$ cat config.mk
export PLATFORM = asap7
export DESIGN_NAME = fifo_burst_reader
export DESIGN_NICKNAME = d
export VERILOG_FILES = /design/src/rtl/fifo_burst_pkg.sv /design/src/rtl/fifo_burst_reader_sync_2ff.sv /design/src/rtl/fifo_burst_reader.sv
export SDC_FILE = /design/constraint.sdc
export NUM_CORES = 1
export LEC_CHECK = 0
export BUFFER_PORTS_ARGS = -buffer_cell BUFx4_ASAP7_75t_R
export CELL_PAD_IN_SITES_DETAIL_PLACEMENT = 1
export CELL_PAD_IN_SITES_GLOBAL_PLACEMENT = 2
export CORE_MARGIN = 1
export CORE_UTILIZATION = 24
export CORNER = WC
export CTS_BUF_LIST = BUFx8_ASAP7_75t_R BUFx16f_ASAP7_75t_R
export CTS_CLUSTER_SIZE = 10
export DETAILED_ROUTE_END_ITERATION = 8
export PLACE_DENSITY = 0.68
export SYNTH_ARGS = -nofsm -noshare
export SYNTH_HDL_FRONTEND = slang
export SYNTH_SLANG_ARGS = --single-unit
$ cat constraint.sdc
# times in ps, capacitances in fF
create_clock -name sys_clk -period 450 [get_ports sys_clk]
set_input_delay 0 -clock sys_clk [delete_from_list [all_inputs] [get_ports sys_clk]]
set_output_delay 0 -clock sys_clk [all_outputs]
set_load 1 [all_outputs]
$ cat src/rtl/fifo_burst_pkg.sv
// Shared types and defaults for the FIFO burst reader and its synchronizer.
package fifo_burst_pkg;

  typedef enum logic [1:0] {
    IDLE  = 2'd0,
    READ  = 2'd1,
    DRAIN = 2'd2
  } state_t;

  localparam int DEF_DATA_W = 8;
  localparam int DEF_CNT_W  = 7;
  localparam int DEF_THRESH = 64;
  localparam int DEF_RD_LAT = 1;
  localparam int ERR_CNT_W  = 16;

endpackage

$ cat src/rtl/fifo_burst_reader_sync_2ff.sv
// Generic single-bit two-flop synchronizer into the sys_clk domain.
module sync_2ff (
  input  logic sys_clk,
  input  logic sys_rst,
  input  logic d,
  output logic q
);

  logic stage1_reg;
  logic stage2_reg;

  always_ff @(posedge sys_clk) begin
    if (sys_rst) begin
      stage1_reg <= 1'b0;
      stage2_reg <= 1'b0;
    end else begin
      stage1_reg <= d;
      stage2_reg <= stage1_reg;
    end
  end

  assign q = stage2_reg;

endmodule

$ cat src/rtl/fifo_burst_reader.sv
// Read-side burst controller: waits for full/threshold, drains the FIFO, streams words out.
// Optional sequence checker enabled with `define FIFO_BURST_READER_SEQ_CHECK_EN.
module fifo_burst_reader
  import fifo_burst_pkg::*;
#(
  parameter int DATA_W = DEF_DATA_W,
  parameter int CNT_W  = DEF_CNT_W,
  parameter int THRESH = DEF_THRESH,
  parameter int RD_LAT = DEF_RD_LAT
) (
  input  logic                 sys_clk,
  input  logic                 sys_rst,
  input  logic                 fifo_full,
  input  logic                 fifo_empty,
  input  logic [CNT_W-1:0]     fifo_rd_data_count,
  input  logic [DATA_W-1:0]    fifo_rd_data,
  output logic                 fifo_rd_en,
  output logic [DATA_W-1:0]    out_data,
  output logic                 out_valid,
  output logic                 busy,
  output logic                 burst_done,
  output logic [CNT_W:0]       burst_len,
  output logic                 seq_err,
  output logic [ERR_CNT_W-1:0] err_cnt
);

  localparam logic [CNT_W-1:0] THRESH_C = CNT_W'(THRESH);
  localparam logic [CNT_W:0]   CNT_MAX  = '1;

  logic                full_s2;
  state_t              state_reg, state_next;
  logic                rd_en;
  logic [RD_LAT-1:0]   vld_pipe_reg, vld_pipe_next;
  logic                pipe_idle;
  logic                word_take;
  logic [CNT_W:0]      word_cnt_reg;
  logic [DATA_W-1:0]   out_data_reg;
  logic                out_valid_reg;
  logic                burst_done_reg;
  logic [CNT_W:0]      burst_len_reg;

  sync_2ff u_full_sync (
    .sys_clk (sys_clk),
    .sys_rst (sys_rst),
    .d       (fifo_full),
    .q       (full_s2)
  );

  // Valid pipe tracks each issued read until its data appears on fifo_rd_data.
  assign vld_pipe_next[0] = fifo_rd_en;
  generate
    for (genvar gi = 1; gi < RD_LAT; gi++) begin : g_vld_pipe
      assign vld_pipe_next[gi] = vld_pipe_reg[gi-1];
    end
  endgenerate

  assign pipe_idle = (vld_pipe_reg == '0);
  assign word_take = vld_pipe_reg[RD_LAT-1];

  always_comb begin
    state_next = state_reg;
    rd_en      = 1'b0;
    case (state_reg)
      IDLE: begin
        if (full_s2 || (fifo_rd_data_count >= THRESH_C)) state_next = READ;
      end
      READ: begin
        if (fifo_empty) state_next = DRAIN;
        else            rd_en      = 1'b1;
      end
      DRAIN: begin
        if (pipe_idle) state_next = IDLE;
      end
      default: state_next = IDLE;
    endcase
    if (sys_rst) rd_en = 1'b0;
  end

  assign fifo_rd_en = rd_en;
  assign busy       = (state_reg == READ) || (state_reg == DRAIN);

  always_ff @(posedge sys_clk) begin
    if (sys_rst) begin
      state_reg      <= IDLE;
      vld_pipe_reg   <= '0;
      word_cnt_reg   <= '0;
      out_data_reg   <= '0;
      out_valid_reg  <= 1'b0;
      burst_done_reg <= 1'b0;
      burst_len_reg  <= '0;
    end else begin
      state_reg      <= state_next;
      vld_pipe_reg   <= vld_pipe_next;
      out_valid_reg  <= word_take;
      burst_done_reg <= 1'b0;
      if (word_take) out_data_reg <= fifo_rd_data;
      if (fifo_rd_en && (word_cnt_reg != CNT_MAX))
        word_cnt_reg <= word_cnt_reg + (CNT_W+1)'(1);
      // Burst closes only once every issued read has been delivered.
      if ((state_reg == DRAIN) && pipe_idle) begin
        burst_len_reg  <= word_cnt_reg;
        burst_done_reg <= 1'b1;
        word_cnt_reg   <= '0;
      end
    end
  end

  assign out_data   = out_data_reg;
  assign out_valid  = out_valid_reg;
  assign burst_done = burst_done_reg;
  assign burst_len  = burst_len_reg;

`ifdef FIFO_BURST_READER_SEQ_CHECK_EN
  logic [DATA_W-1:0]    ref_reg;
  logic                 ref_ok_reg;
  logic                 seq_err_reg;
  logic [ERR_CNT_W-1:0] err_cnt_reg;
  logic [DATA_W-1:0]    ref_inc;
  logic                 mismatch;

  assign ref_inc  = ref_reg + DATA_W'(1);
  assign mismatch = ref_ok_reg && (fifo_rd_data != ref_inc);

  // Reference survives across bursts; a mismatch resyncs it to the received word.
  always_ff @(posedge sys_clk) begin
    if (sys_rst) begin
      ref_reg     <= '0;
      ref_ok_reg  <= 1'b0;
      seq_err_reg <= 1'b0;
      err_cnt_reg <= '0;
    end else begin
      seq_err_reg <= 1'b0;
      if (word_take) begin
        ref_reg    <= fifo_rd_data;
        ref_ok_reg <= 1'b1;
        if (mismatch) begin
          seq_err_reg <= 1'b1;
          if (err_cnt_reg != '1) err_cnt_reg <= err_cnt_reg + ERR_CNT_W'(1);
        end
      end
    end
  end

  assign seq_err = seq_err_reg;
  assign err_cnt = err_cnt_reg;
`else
  assign seq_err = 1'b0;
  assign err_cnt = '0;
`endif

endmodule

==> results, run 1 <==
- The flow ran to the end, and the final reports show no timing, DRC or antenna violations.
- The biggest area contributor in the post-synthesis netlist is DFFHQNx1_ASAP7_75t_R.
- Summing all multi-input logic gate instances after layout gives 7.30 sq um.
- The via count of the first global-routing pass is 1337.
- The leakage power is 342 nW.
- The die boundary width is 11.3 um.
- Ranked by instance count, the synthesized netlist is headed by 32 x BUFx2_ASAP7_75t_R, 31 x DFFHQNx1_ASAP7_75t_R, 28 x INVx1_ASAP7_75t_R.
- In this run the deepest clock path goes through 2 buffers.
- After detailed routing, the number of remaining DRC violations is 0.
- The floorplan die area is 127 sq um.
- For the final routed database, the setup TNS stands at 0 ps.
- The slowest stage of the critical path belongs to the cell DFFHQNx1_ASAP7_75t_R.
- Among all cell types in the netlist, the one instantiated most often is BUFx2_ASAP7_75t_R.
- The placed standard-cell area is 23.8 sq um.
- The worst-case reg-to-reg path depth is 4.
- The total buffers and inverters traversed by the critical path is 3.
- For this design the top-level I/O count stands at 56.
- The worst max-slew margin expressed relative to the limit is 0.576.
- The nature of the critical path endpoint is an output port.
- Overall power consumption after layout is estimated at 144 uW.
- The finished cells cover 25.4 sq um.
- The worst hold path begins at fifo_empty.
- The final net count is 212.
- The antenna violation net count after detailed routing is 0.
- Max-cap violations in this run came to 0.
- The number of different library cells in the post-synthesis netlist is 27.
- The endpoint arrival time on the critical path is 380 ps.
- The clock slew seen by the registers of the worst setup and hold paths is 21 ps.
- The worst register-to-register path begins at word_cnt_reg[3]$_SDFFE_PP0P_.
- The TritonCTS clock tree is built.
- The transition time of the tightest slew-check pin is 136 ps.
- The detailed router's first-iteration violation count is 29.
- The placed wire-length estimate after detailed placement is 282 um.
- In the final layout, flip-flops and latches occupy 9.04 sq um.
- The tightest min-delay check is of the input pin to register type.
- The share of layout cells above drive strength 1 is 0.387.
- The congestion estimate from routability-driven global placement came to 0.519.
- The number of setup buffers added after CTS is 0.
- Counting flops with an async set or reset pin after synthesis yields a share of 0.
- The global-route usage over all layers is 0.0380.
- The most used flip-flop cell after synthesis is DFFHQNx1_ASAP7_75t_R.
- Dividing the final minimum period by the clock period gives 0.845.
- The number of max-slew violations in the final report is 0.
- The via density per instance is 5.04.
- The global-route wire length before repair is 584 um.
- The number of inserted diodes is 0.
- The final critical delay including setup and external delays is 380 ps.
- Counting instances, the worst hold path has a depth of 4.
- For the worst setup path, the data required time is 450 ps.
- The cell family with the largest share of critical-path delay is buffers and inverters.
- Setup repair after global routing left no endpoint under its margin.
- Before antenna repair, the detailed router went through 3 iterations.
- The maximum number of pins on one net before global-route repair is 13.
- The initialized floorplan defines 33 standard-cell rows.
- The total wirelength of the detailed-routed design is 377 um.
- Sorting the synthesized cells by area gives the leading types as DFFHQNx1_ASAP7_75t_R 44%, BUFx2_ASAP7_75t_R 11%, OA211x2_ASAP7_75t_R 6.2%.
- After global routing the overflow that remains totals 0.
- The detailed-route wire length per cell is 1.45 um.
- The critical path goes through INVx2 > OR4x1 > INVx3 > BUFx4.
- The level count of the clock H-tree is 2.
- After synthesis the cells add up to 20.6 sq um.
- The area added between synthesis and finish is 23.5%.
- For the final database, setup skew stands at 3.19 ps.
- The worst setup path is launched from a register.
- VDD sags by at most 0.00103 V.
- The later-pin clock latency in the skew report is 66 ps.
- The worst-case register-to-register setup slack is 82 ps.
- The via count is 1310.
- The sequential share of the synthesized area is 0.439.
- The share of synthesized area in the top cell type comes to 0.439.
- The upper clock frequency limit is 2630 MHz.
- The path with the worst hold slack has its endpoint at word_cnt_reg[7]$_SDFFE_PP0P_.
- CTS saw 31 sinks.
- Synthesis handed over a netlist of 168 instances.
- The critical path start-end classification is register to output port.
- The starting utilization of the core area is 0.252.
- The post-synthesis average cell area is 0.122 sq um.
- The filler cell count is 462.
- In this run the standard cell core region covers 81.8 sq um.
- The final hold violation count came to 0.
- Buffers placed on the I/O ports in this run total 32.
- The total CTS buffers is 5.
- The endpoint identified for the worst register-to-register timing path is word_cnt_reg[4]$_SDFFE_PP0P_.
- Of all nets on the critical path, the largest fanout is 7.
- For this run, the number of Yosys warnings is 1.
- Measured along the y axis, the die boundary spans 11.3 um.
- The clock root buffer is BUFx8_ASAP7_75t_R.
- For this run, the slowest stage of the critical path takes 106 ps.
- The number of setup violations in the final report is 0.
- After synthesis the netlist holds a flip-flop and latch count of 31.
- The power density over the cells is 5660 nW/um^2.
[worst max-delay path by stage]
stage | cells after the start | endpoint | startpoint | slack (ps)
2_1_floorplan | 5 | word_cnt_reg[5]$_SDFFE_PP0P_ | word_cnt_reg[2]$_SDFFE_PP0P_ | 64
3_3_place_gp | 4 | word_cnt_reg[4]$_SDFFE_PP0P_ | word_cnt_reg[3]$_SDFFE_PP0P_ | 82
3_5_place_dp | 4 | word_cnt_reg[4]$_SDFFE_PP0P_ | word_cnt_reg[3]$_SDFFE_PP0P_ | 80
4_1_cts | 4 | fifo_rd_en | state_reg[1]$_SDFFE_PP0P_ | 66
5_1_grt | 4 | fifo_rd_en | state_reg[1]$_SDFFE_PP0P_ | 53
6_report | 4 | fifo_rd_en | state_reg[1]$_SDFFE_PP0P_ | 70
[layer usage]
layer	GRT usage	routed length, um
M7	0	0
M6	0	0
M5	0.0282	30
M4	0.0200	35
M3	0.0675	165
M2	0.0732	145
[timing repair]
item,CTS,global route
hold endpoints to repair,4,1
hold buffers,4,1
endpoints found under the setup margin,0,0
gates resized for setup,0,0
[stage by stage]
| step | worst slack (ps) | std cells | hold slack, ps | utilization |
|---|---|---|---|---|
| 2_1_floorplan | 64.4 | 184 | 9.63 | - |
| 3_3_place_gp | 82.3 | 247 | 40.7 | 0.291 |
| 3_5_place_dp | 79.5 | 247 | 41.0 | 0.291 |
| 4_1_cts | 65.7 | 259 | 0.656 | 0.310 |
| 5_1_grt | 53.1 | 260 | 19.7 | 0.311 |
| 6_report | 69.8 | 260 | 18.8 | 0.311 |
[cells in the final DEF, fill, tap and decap left out, types with 2 or more instances in the layout]
cell	n
AND2x2_ASAP7_75t_R	2
AND3x1_ASAP7_75t_R	5
AO21x1_ASAP7_75t_R	3
AO22x1_ASAP7_75t_R	3
AOI21x1_ASAP7_75t_R	2
BUFx2_ASAP7_75t_R	7
BUFx4_ASAP7_75t_R	32
BUFx8_ASAP7_75t_R	7
DFFHQNx1_ASAP7_75t_R	31
INVx1_ASAP7_75t_R	29
NAND2x1_ASAP7_75t_R	2
NOR2x1_ASAP7_75t_R	5
OA211x2_ASAP7_75t_R	11
OA21x2_ASAP7_75t_R	2
OAI21x1_ASAP7_75t_R	4
OAI22x1_ASAP7_75t_R	5
OR2x2_ASAP7_75t_R	10
OR3x1_ASAP7_75t_R	4
OR4x1_ASAP7_75t_R	5
OR5x1_ASAP7_75t_R	2
TIELOx1_ASAP7_75t_R	17
[logic make-up after synthesis]
kind of cell / count (synthesis) / synth area share
other: 1 / 0.00213
buffers and inverters: 67 / 0.203
DFF: 31 / 0.439
xor gates and xnor gates: 1 / 0.00780
and+or+nand+nor: 37 / 0.165
AOI/OAI and AO/OA: 31 / 0.182
[report_power, final]
part | internal (mW) | leakage (nW) | switching, mW
Combinational | 0.00673 | 239 | 0.00572
Clock | 0.0414 | 23.5 | 0.0222
Sequential | 0.0664 | 79.5 | 0.000991
[worst reg2reg max path, stage delays in order (launching register included)]
cell                  delay (ps)
DFFHQNx1_ASAP7_75t_R          95
OR4x1_ASAP7_75t_R             81
OR5x1_ASAP7_75t_R            101
NAND2x1_ASAP7_75t_R           27
AND3x2_ASAP7_75t_R            44
[area by class of cell]
| class | instances | share of cell area |
|---|---|---|
| clock buffers | 7 | 0.0482 |
| clock inverters | 1 | 0.00172 |
| inverters | 30 | 0.0534 |
| multi-input cells | 69 | 0.287 |
| flip-flops and latches | 31 | 0.356 |
| well taps | 66 | 0.0757 |
| tie cells | 17 | 0.0293 |
| repair buffers | 39 | 0.149 |
Note: power is estimated with default switching activity, not from simulation.
==> run 2, diff against run 1 <==
--- a/config.mk
+++ b/config.mk
@@ -5,6 +5,7 @@
 export SDC_FILE = /design/constraint.sdc
 export NUM_CORES = 1
 export LEC_CHECK = 0
+export ABC_AREA = 1
 export BUFFER_PORTS_ARGS = -buffer_cell BUFx4_ASAP7_75t_R
 export CELL_PAD_IN_SITES_DETAIL_PLACEMENT = 1
 export CELL_PAD_IN_SITES_GLOBAL_PLACEMENT = 2
@@ -14,7 +15,7 @@
 export CTS_BUF_LIST = BUFx8_ASAP7_75t_R BUFx16f_ASAP7_75t_R
 export CTS_CLUSTER_SIZE = 10
 export DETAILED_ROUTE_END_ITERATION = 8
-export PLACE_DENSITY = 0.68
+export PLACE_DENSITY = 0.69
 export SYNTH_ARGS = -nofsm -noshare
 export SYNTH_HDL_FRONTEND = slang
 export SYNTH_SLANG_ARGS = --single-unit
==> constraint.sdc (replaced) <==
# times in ps, capacitances in fF
create_clock -name sys_clk -period 317 [get_ports sys_clk]
set_input_delay 0 -clock sys_clk [delete_from_list [all_inputs] [get_ports sys_clk]]
set_output_delay 0 -clock sys_clk [all_outputs]
set_load 1 [all_outputs]
==> results, run 2 <==
- The level count of the clock H-tree is 2 (unchanged).
- The worst-case reg-to-reg path depth is 8 (+4).
- The total CTS buffers is 5 (unchanged).
- The first-pass detailed-route iteration total was 2 (-1).
- Walking the worst path, the cells encountered are BUFx2 > BUFx2 > XOR2x2 > BUFx4.
- Setup repair after global routing left no endpoint under its margin.
- The via count is 1474 (+13%).
- The post-route worst hold slack was 2.52 ps (-16.3 ps).
- The core occupancy in the finished layout is 0.325 (+0.0146).
- In the synthesized netlist, the cells that appear most often are 32 x INVx1_ASAP7_75t_R, 31 x DFFHQNx1_ASAP7_75t_R, 20 x BUFx2_ASAP7_75t_R.
- The sequential share of power was 0.468 (about the same).
- The maximum number of pins on one net before global-route repair is 14 (+1).
- The placed wire-length estimate after detailed placement is 328 um (+16%).
- In this design, the critical path's most frequently occurring cell is BUFx2_ASAP7_75t_R.
- The DRC violation count after routing is 0 (unchanged).
- The sequential share of the synthesized area is 0.413 (-0.0266).
- The TritonCTS clock tree is built.
- The area added between synthesis and finish is 33.4%.
- Derived from the worst setup path, the maximum achievable clock frequency is 3230 MHz.
- The share of Yosys cell area claimed by the top area cell type is 0.413 (-0.0266).
- The post-route setup TNS is 0 ps (unchanged).
- The clock slew seen by the registers of the worst setup and hold paths is 21 ps (about the same).
- The number of inserted diodes was 0 (unchanged).
- The startpoint of the most critical setup path is state_reg[1]$_SDFFE_PP0P_.
- The post-synthesis instance area is 21.9 sq um (+6.5%).
- The worst clock skew is 2.91 ps (-0.281 ps).
- The final net count is 246 (+16%).
- The core footprint was 89.8 sq um (+9.8%).
- The critical path start-end classification is register to output port.
- The global-route usage over all layers is 0.0383 (+0.000258).
- The floorplan die area is 133 sq um (+5.3%).
- The worst setup slack before clock tree synthesis is 11.9 ps (-67.6 ps).
- The cell at the slowest stage of the critical path is DFFHQNx1_ASAP7_75t_R.
- Sorting the synthesized cells by area gives the leading types as DFFHQNx1_ASAP7_75t_R 41%, OA21x2_ASAP7_75t_R 7.9%, BUFx2_ASAP7_75t_R 6.7%.
- The sum of internal, switching and leakage power is 205 uW (+42%).
- The number of cell rows is 35 (+6.1%).
- The sum of M3 wire segment lengths after detailed routing is 183 um (+11%).
- The global-route wire length before repair is 661 um (+13%).
- The highest ir drop seen on vdd is 0.00162 V (+57%).
- The number of cells on the worst hold path is 3 (-1).
- The number of synthesized register bits is 31 (unchanged).
- The startpoint identified for the worst hold timing path is fifo_full.
- The power share of the clock group is 0.413 (-0.030).
- The later-pin clock latency in the skew report came to 66 ps (about the same).
- The clock root buffer is BUFx8_ASAP7_75t_R.
- The number of max-slew violations in the final report is 0 (unchanged).
- For this run, the leading register cell type out of synthesis is DFFHQNx1_ASAP7_75t_R.
- The total wirelength of the detailed-routed design is 400 um (+6.1%).
- The worst stage delay on the critical path is 90 ps (-16 ps).
- The number of top-level design ports is 56 (unchanged).
- The worst setup margin is 7.74 ps (-62.0 ps).
- The run finished with clean final reports.
- The launching point of the worst reg2reg path is state_reg[1]$_SDFFE_PP0P_.
- The residual overflow from global routing came to 0 (unchanged).
- The via count of the first global-routing pass is 1504 (+12%).
- The share of async-settable or async-resettable flops after synthesis is 0 (unchanged).
- The gate count after technology mapping was 171 (+1.8%).
- The worst hold path belongs to the class input pin to register.
- The post-synthesis average cell area is 0.128 sq um (+4.6%).
- STA classifies the critical path startpoint as a register.
- The wire length the detailed router placed on M2 is 155 um (+6.9%).
- In the layout the commonest cells are 32 x INVx1_ASAP7_75t_R, 32 x BUFx4_ASAP7_75t_R, 31 x DFFHQNx1_ASAP7_75t_R.
- Summed over all instances, the cell type with the most area after synthesis is DFFHQNx1_ASAP7_75t_R.
- The switching portion of total power is 0.222 (+0.0206).
- The total internal power is 159 uW (+39%).
- The number of different library cells in the post-synthesis netlist is 25 (-7.4%).
- The starting utilization of the core area is 0.244 (-0.00768).
- The number of warnings issued by yosys is 1 (unchanged).
- The leakage power came to 397 nW (+16%).
- The detailed-route wire length per cell is 1.34 um (-7.4%).
- The switching power summed over all nets was 45.4 uW (+57%).
- The die boundary width came to 11.6 um (+2.6%).
- The final critical delay including setup and external delays is 309 ps.
- The power density over the cells is 7010 nW/um^2 (+24%).
- The number of setup violations in the final report is 0 (unchanged).
- The detailed router's first-iteration violation count is 23 (-21%).
- The share of the clock period used by the worst path after layout is 0.976.
- The max-cap violation count was 0 (unchanged).
- The power share of the combinational group is 0.119 (+0.031).
- The share of layout cells above drive strength 1 is 0.452 (+0.0652).
- The number of sinks on the clock net is 31 (unchanged).
- The count of buffers from port buffering came to 32 (unchanged).
- The library cell with the highest instance count after synthesis is INVx1_ASAP7_75t_R.
- The last weighted congestion value of the routability-driven placer came to 0.532 (+2.4%).
- The number of buffers on the longest clock path is 2 (unchanged).
- The worst max-slew margin expressed relative to the limit came to 0.691 (+0.115).
- The final hold violation count came to 0 (unchanged).
- The wire length on M4 is 27 um (-23%).
- The highest net fanout along the worst path is 2 (-5).
- The antenna violation net count after detailed routing was 0 (unchanged).
- The transition time of the tightest slew-check pin is 98.7 ps (-36.9 ps).
- The vertical die dimension came to 11.6 um (+2.6%).
- The endpoint arrival time on the critical path was 309 ps (-71 ps).
- The required time of the worst setup path was 317 ps (-133 ps).
- The via density per instance was 4.95 (-1.8%).
- The nature of the critical path endpoint is an output port.
## run 2: kinds of logic (layout without fill, tap and decap cells)
logic type      after synthesis  count (layout)  synth area share
buf+inv                      56              97             0.148
compound gates               43              43             0.223
simple gates                 37              37             0.192
flops                        31              31             0.413
xor+xnor                      3               3            0.0220
other cells                   1              17           0.00200
## run 2: power by group through the flow
stage	clock network [mW]	registers, mW	logic (mW)
2_1_floorplan	0	0.0989	0.0175
3_3_place_gp	0	0.0987	0.0232
3_5_place_dp	0	0.0987	0.0233
4_1_cts	0.0861	0.0957	0.0243
5_1_grt	0.0885	0.0958	0.0259
6_report	0.0845	0.0957	0.0244
## run 2: through the flow
| stage | cells | area [sq um] |
|---|---|---|
| after detailed placement | 285 | 27.5 |
| final | 298 | 29.2 |
| after floorplan | 187 | 22.6 |
| after global routing | 298 | 29.2 |
| after global placement | 285 | 27.5 |
| after CTS | 297 | 29.1 |
## run 2: layout make-up
cell class                      count  area (sq um)
Inverter                           34          1.56
Multi-Input combinational cell     83          9.62
Fill cell                         523          60.6
Sequential cell                    31          9.04
Tap cell                           70          2.04
Timing Repair Buffer               55          5.03
Clock inverter                      2         0.131
Clock buffer                        6          1.05
Tie cell                           17         0.744
## run 2: worst max-delay path: cells and delay by family (launching register included)
family / cells / cell delay (ps)
xor gates and xnor gates: 1 / 49
DFF: 1 / 90
buffers and inverters: 3 / 104
## run 2: timing repair
item                       CTS  global route
hold buffers                 3             0
gates resized for setup      1             1
hold endpoints to repair     4             0
gates cloned                 0             0
setup buffers                1             1
setup endpoints to repair    1             2
pin swaps                    0             1
## run 2: final timing paths
check	endpoint	slack, ps
max	busy	8
min	u_full_sync.stage1_reg$_SDFF_PP0_	3
max reg2reg	word_cnt_reg[2]$_SDFFE_PP0P_	19
min reg2reg	u_full_sync.q$_SDFF_PP0_	73
## run 2: routing by layer
| metal | up-vias | share of wire | track usage |
|---|---|---|---|
| M6 | 0 | 0 | 0 |
| M4 | 38 | 0.068 | 0.0131 |
| M3 | 65 | 0.46 | 0.0704 |
| M5 | 0 | 0.085 | 0.0256 |
| M7 | - | 0 | 0 |
| M1 | 611 | - | - |
| M2 | 760 | 0.39 | 0.0801 |
==> run 3, diff against run 2 <==
--- a/config.mk
+++ b/config.mk
@@ -5,7 +5,6 @@
 export SDC_FILE = /design/constraint.sdc
 export NUM_CORES = 1
 export LEC_CHECK = 0
-export ABC_AREA = 1
 export BUFFER_PORTS_ARGS = -buffer_cell BUFx4_ASAP7_75t_R
 export CELL_PAD_IN_SITES_DETAIL_PLACEMENT = 1
 export CELL_PAD_IN_SITES_GLOBAL_PLACEMENT = 2
@@ -15,7 +14,8 @@
 export CTS_BUF_LIST = BUFx8_ASAP7_75t_R BUFx16f_ASAP7_75t_R
 export CTS_CLUSTER_SIZE = 10
 export DETAILED_ROUTE_END_ITERATION = 8
-export PLACE_DENSITY = 0.69
+export GPL_TIMING_DRIVEN = 0
+export PLACE_DENSITY = 0.71
 export SYNTH_ARGS = -nofsm -noshare
 export SYNTH_HDL_FRONTEND = slang
 export SYNTH_SLANG_ARGS = --single-unit
==> results, run 3 (same netlist as run 1, synthesis figures left out) <==
- The worst setup margin is -14.0 ps (-21.8 ps).
- The via count came to 1543 (+4.7%).
- The launching point of the worst reg2reg path is word_cnt_reg[2]$_SDFFE_PP0P_.
- Setup repair after global routing could not meet its margin everywhere.
- The later-pin clock latency in the skew report is 66 ps (about the same).
- The tightest min-delay check is of the input pin to register type.
- The power share of the combinational group came to 0.124 (+0.005).
- The share of the clock period used by the worst path after layout was 1.04 (+0.0686).
- The detailed router's first-iteration violation count came to 19 (-17%).
- The maximum number of pins on one net before global-route repair is 11 (-3).
- The share of layout cells above drive strength 1 is 0.532 (+0.0805).
- The sum of M3 wire segment lengths after detailed routing came to 194 um (+6.0%).
- The launch point of the worst hold path is fifo_full.
- The placed wire-length estimate after detailed placement is 305 um (-6.9%).
- The number of buffers on the longest clock path is 2 (unchanged).
- The total internal power is 168 uW (+6.1%).
- The DRC violation count after routing is 0 (unchanged).
- The global-route usage over all layers came to 0.0424 (+0.00411).
- The worst stage delay on the critical path is 89 ps (about the same).
- The detailed-route wire length per cell is 1.34 um (-0.11%).
- The most common library cell in the layout ignoring fill and taps is BUFx2_ASAP7_75t_R.
- The wire length the detailed router placed on M2 is 160 um (+3.2%).
- In this run the top signal layer used is M5.
- The worst setup path is launched from a register.
- The via count of the first global-routing pass came to 1554 (+3.3%).
- The area growth from synthesis to layout is 45.0%.
- The register area came to 9.04 sq um (unchanged).
- The count of buffers from port buffering is 31 (-3.1%).
- The required time of the worst setup path is 363 ps (+46 ps).
- The residual overflow from global routing is 0 (unchanged).
- The number of inserted diodes is 0 (unchanged).
- The first-pass detailed-route iteration total is 2 (unchanged).
- The library cells used most frequently in the layout, excluding fill and tap cells, are 50 x BUFx2_ASAP7_75t_R, 31 x DFFHQNx1_ASAP7_75t_R, 30 x BUFx4_ASAP7_75t_R.
- The worst hold path terminates at u_full_sync.stage1_reg$_SDFF_PP0_.
- The total buffers and inverters traversed by the critical path came to 0 (-3).
- The critical path start-end classification is register to register.
- The highest ir drop seen on vdd is 0.00174 V (+7.4%).
- The final hold violation count is 0 (unchanged).
- The final reports fail on negative setup slack.
- The die boundary width is 11.3 um (-2.5%).
- The level count of the clock H-tree came to 2 (unchanged).
- The global-route wire length before repair is 672 um (+1.7%).
- The power density over the cells is 7100 nW/um^2 (+1.3%).
- The starting utilization of the core area is 0.252 (+0.00768).
- The critical path goes through OR4x1 > OR5x1 > NAND2x1 > AND3x2.
- The clock slew seen by the registers of the worst setup and hold paths is 21 ps (about the same).
- The run finished, with violations left.
- The total wirelength of the detailed-routed design is 421 um (+5.3%).
- The worst-case reg-to-reg path depth was 4 (-4).
- The last weighted congestion value of the routability-driven placer is 0.498 (-6.4%).
- The upper clock frequency limit is 3020 MHz (-6.6%).
- The post-route setup TNS is -62.8 ps (-62.8 ps).
- The number of cells on the worst hold path was 3 (unchanged).
- The worst-case register-to-register setup slack came to -14 ps (-33 ps).
- The final critical delay including setup and external delays is 331 ps (+21.8 ps).
- The max-cap violation count is 0 (unchanged).
- The number of top-level design ports is 56 (unchanged).
- The worst clock skew is 2.60 ps (-0.310 ps).
- The number of sinks on the clock net is 31 (unchanged).
- The worst max-slew margin expressed relative to the limit is 0.702 (+0.0101).
- The sequential share of power is 0.449 (-0.019).
- The via density per instance was 4.91 (-0.65%).
- The leakage power is 460 nW (+16%).
- The core footprint is 81.8 sq um (-8.9%).
- STA classifies the critical path endpoint as a register.
- The cell family with the largest share of critical-path delay is simple AND/OR/NAND/NOR gates.
- The total CTS buffers is 5 (unchanged).
- The clock root buffer is BUFx8_ASAP7_75t_R.
- The post-route worst hold slack came to 1.96 ps (-0.564 ps).
- The switching power summed over all nets came to 42.7 uW (-5.9%).
- The number of max-slew violations in the final report is 0 (unchanged).
- The filler cell count is 519 (-0.76%).
- The antenna violation net count after detailed routing is 0 (unchanged).
- The power share of the clock group is 0.426 (+0.013).
- The highest net fanout along the worst path was 4 (+2).
- The wire length on M4 came to 32 um (+19%).
- The critical register-to-register path endpoint is word_cnt_reg[4]$_SDFFE_PP0P_.
- The vertical die dimension is 11.3 um (-2.5%).
- The worst setup slack before clock tree synthesis is -78.6 ps (-90.5 ps).
- The number of cell rows was 33 (-5.7%).
- Among all stages on the critical path, the largest delay is contributed by OR5x1_ASAP7_75t_R.
- The endpoint arrival time on the critical path is 377 ps (+68 ps).
- The floorplan die area is 127 sq um (-5.0%).
- The transition time of the tightest slew-check pin is 95.5 ps (-3.22 ps).
- The combined area of the multi-input logic cells came to 7.32 sq um (-24%).
- The final net count was 266 (+8.1%).
- TritonCTS built the clock tree.
- The number of setup violations in the final report was 6 (+6).
- The switching portion of total power is 0.202 (-0.0201).
## run 3: stage by stage
step	instances	instance area [sq um]	utilization	power, mW
3_3_place_gp	281	26.4	0.322	0.121
6_report	314	29.8	0.365	0.212
3_5_place_dp	281	26.4	0.322	0.121
2_1_floorplan	184	21.3	-	0.113
5_1_grt	314	29.8	0.365	0.217
4_1_cts	310	29.4	0.360	0.213
## run 3: area by class of cell
type | instances | area share
Tie cell | 17 | 0.0249
Timing Repair Buffer | 59 | 0.182
Sequential cell | 31 | 0.303
Inverter | 30 | 0.0469
Clock inverter | 1 | 0.00147
Clock buffer | 7 | 0.0411
Tap cell | 66 | 0.0645
Buffer | 34 | 0.0904
Multi-Input combinational cell | 69 | 0.245
## run 3: routing by layer
layer | vias up | GRT usage
M2 | 787 | 0.0811
M5 | 0 | 0.0265
M3 | 63 | 0.0816
M4 | 38 | 0.0194
M7 | - | 0
M6 | 0 | 0
M1 | 655 | -
## run 3: power by group through the flow
stage / Combinational, mW / Clock (mW) / Sequential, mW
after detailed placement: 0.0226 / 0 / 0.0981
after floorplan: 0.0154 / 0 / 0.0980
after CTS: 0.0262 / 0.0921 / 0.0950
final: 0.0263 / 0.0903 / 0.0951
after global routing: 0.0278 / 0.0944 / 0.0951
after global placement: 0.0226 / 0 / 0.0980
## run 3: worst max path at each step
stage / startpoint / to / slack, ps / cells past startpoint
5_1_grt: word_cnt_reg[2]$_SDFFE_PP0P_ / word_cnt_reg[4]$_SDFFE_PP0P_ / -22 / 4
4_1_cts: word_cnt_reg[3]$_SDFFE_PP0P_ / word_cnt_reg[4]$_SDFFE_PP0P_ / -23 / 4
3_5_place_dp: word_cnt_reg[2]$_SDFFE_PP0P_ / word_cnt_reg[5]$_SDFFE_PP0P_ / -79 / 5
6_report: word_cnt_reg[2]$_SDFFE_PP0P_ / word_cnt_reg[4]$_SDFFE_PP0P_ / -14 / 4
2_1_floorplan: word_cnt_reg[2]$_SDFFE_PP0P_ / word_cnt_reg[5]$_SDFFE_PP0P_ / -62 / 5
3_3_place_gp: word_cnt_reg[2]$_SDFFE_PP0P_ / word_cnt_reg[5]$_SDFFE_PP0P_ / -79 / 5
## run 3: worst reg2reg max path, delay by kind of cell (launching register included)
family	cells	stage delay (ps)
flip-flops	1	84
AND/OR/NAND/NOR	4	228
## run 3: timing repair
item                                    4_1_cts  5_1_grt
endpoints found under the setup margin       12       17
hold endpoints to repair                      4        0
hold buffers                                  5        0
pin swaps                                    10        9
resized for setup                             9        6
setup buffers                                19        4
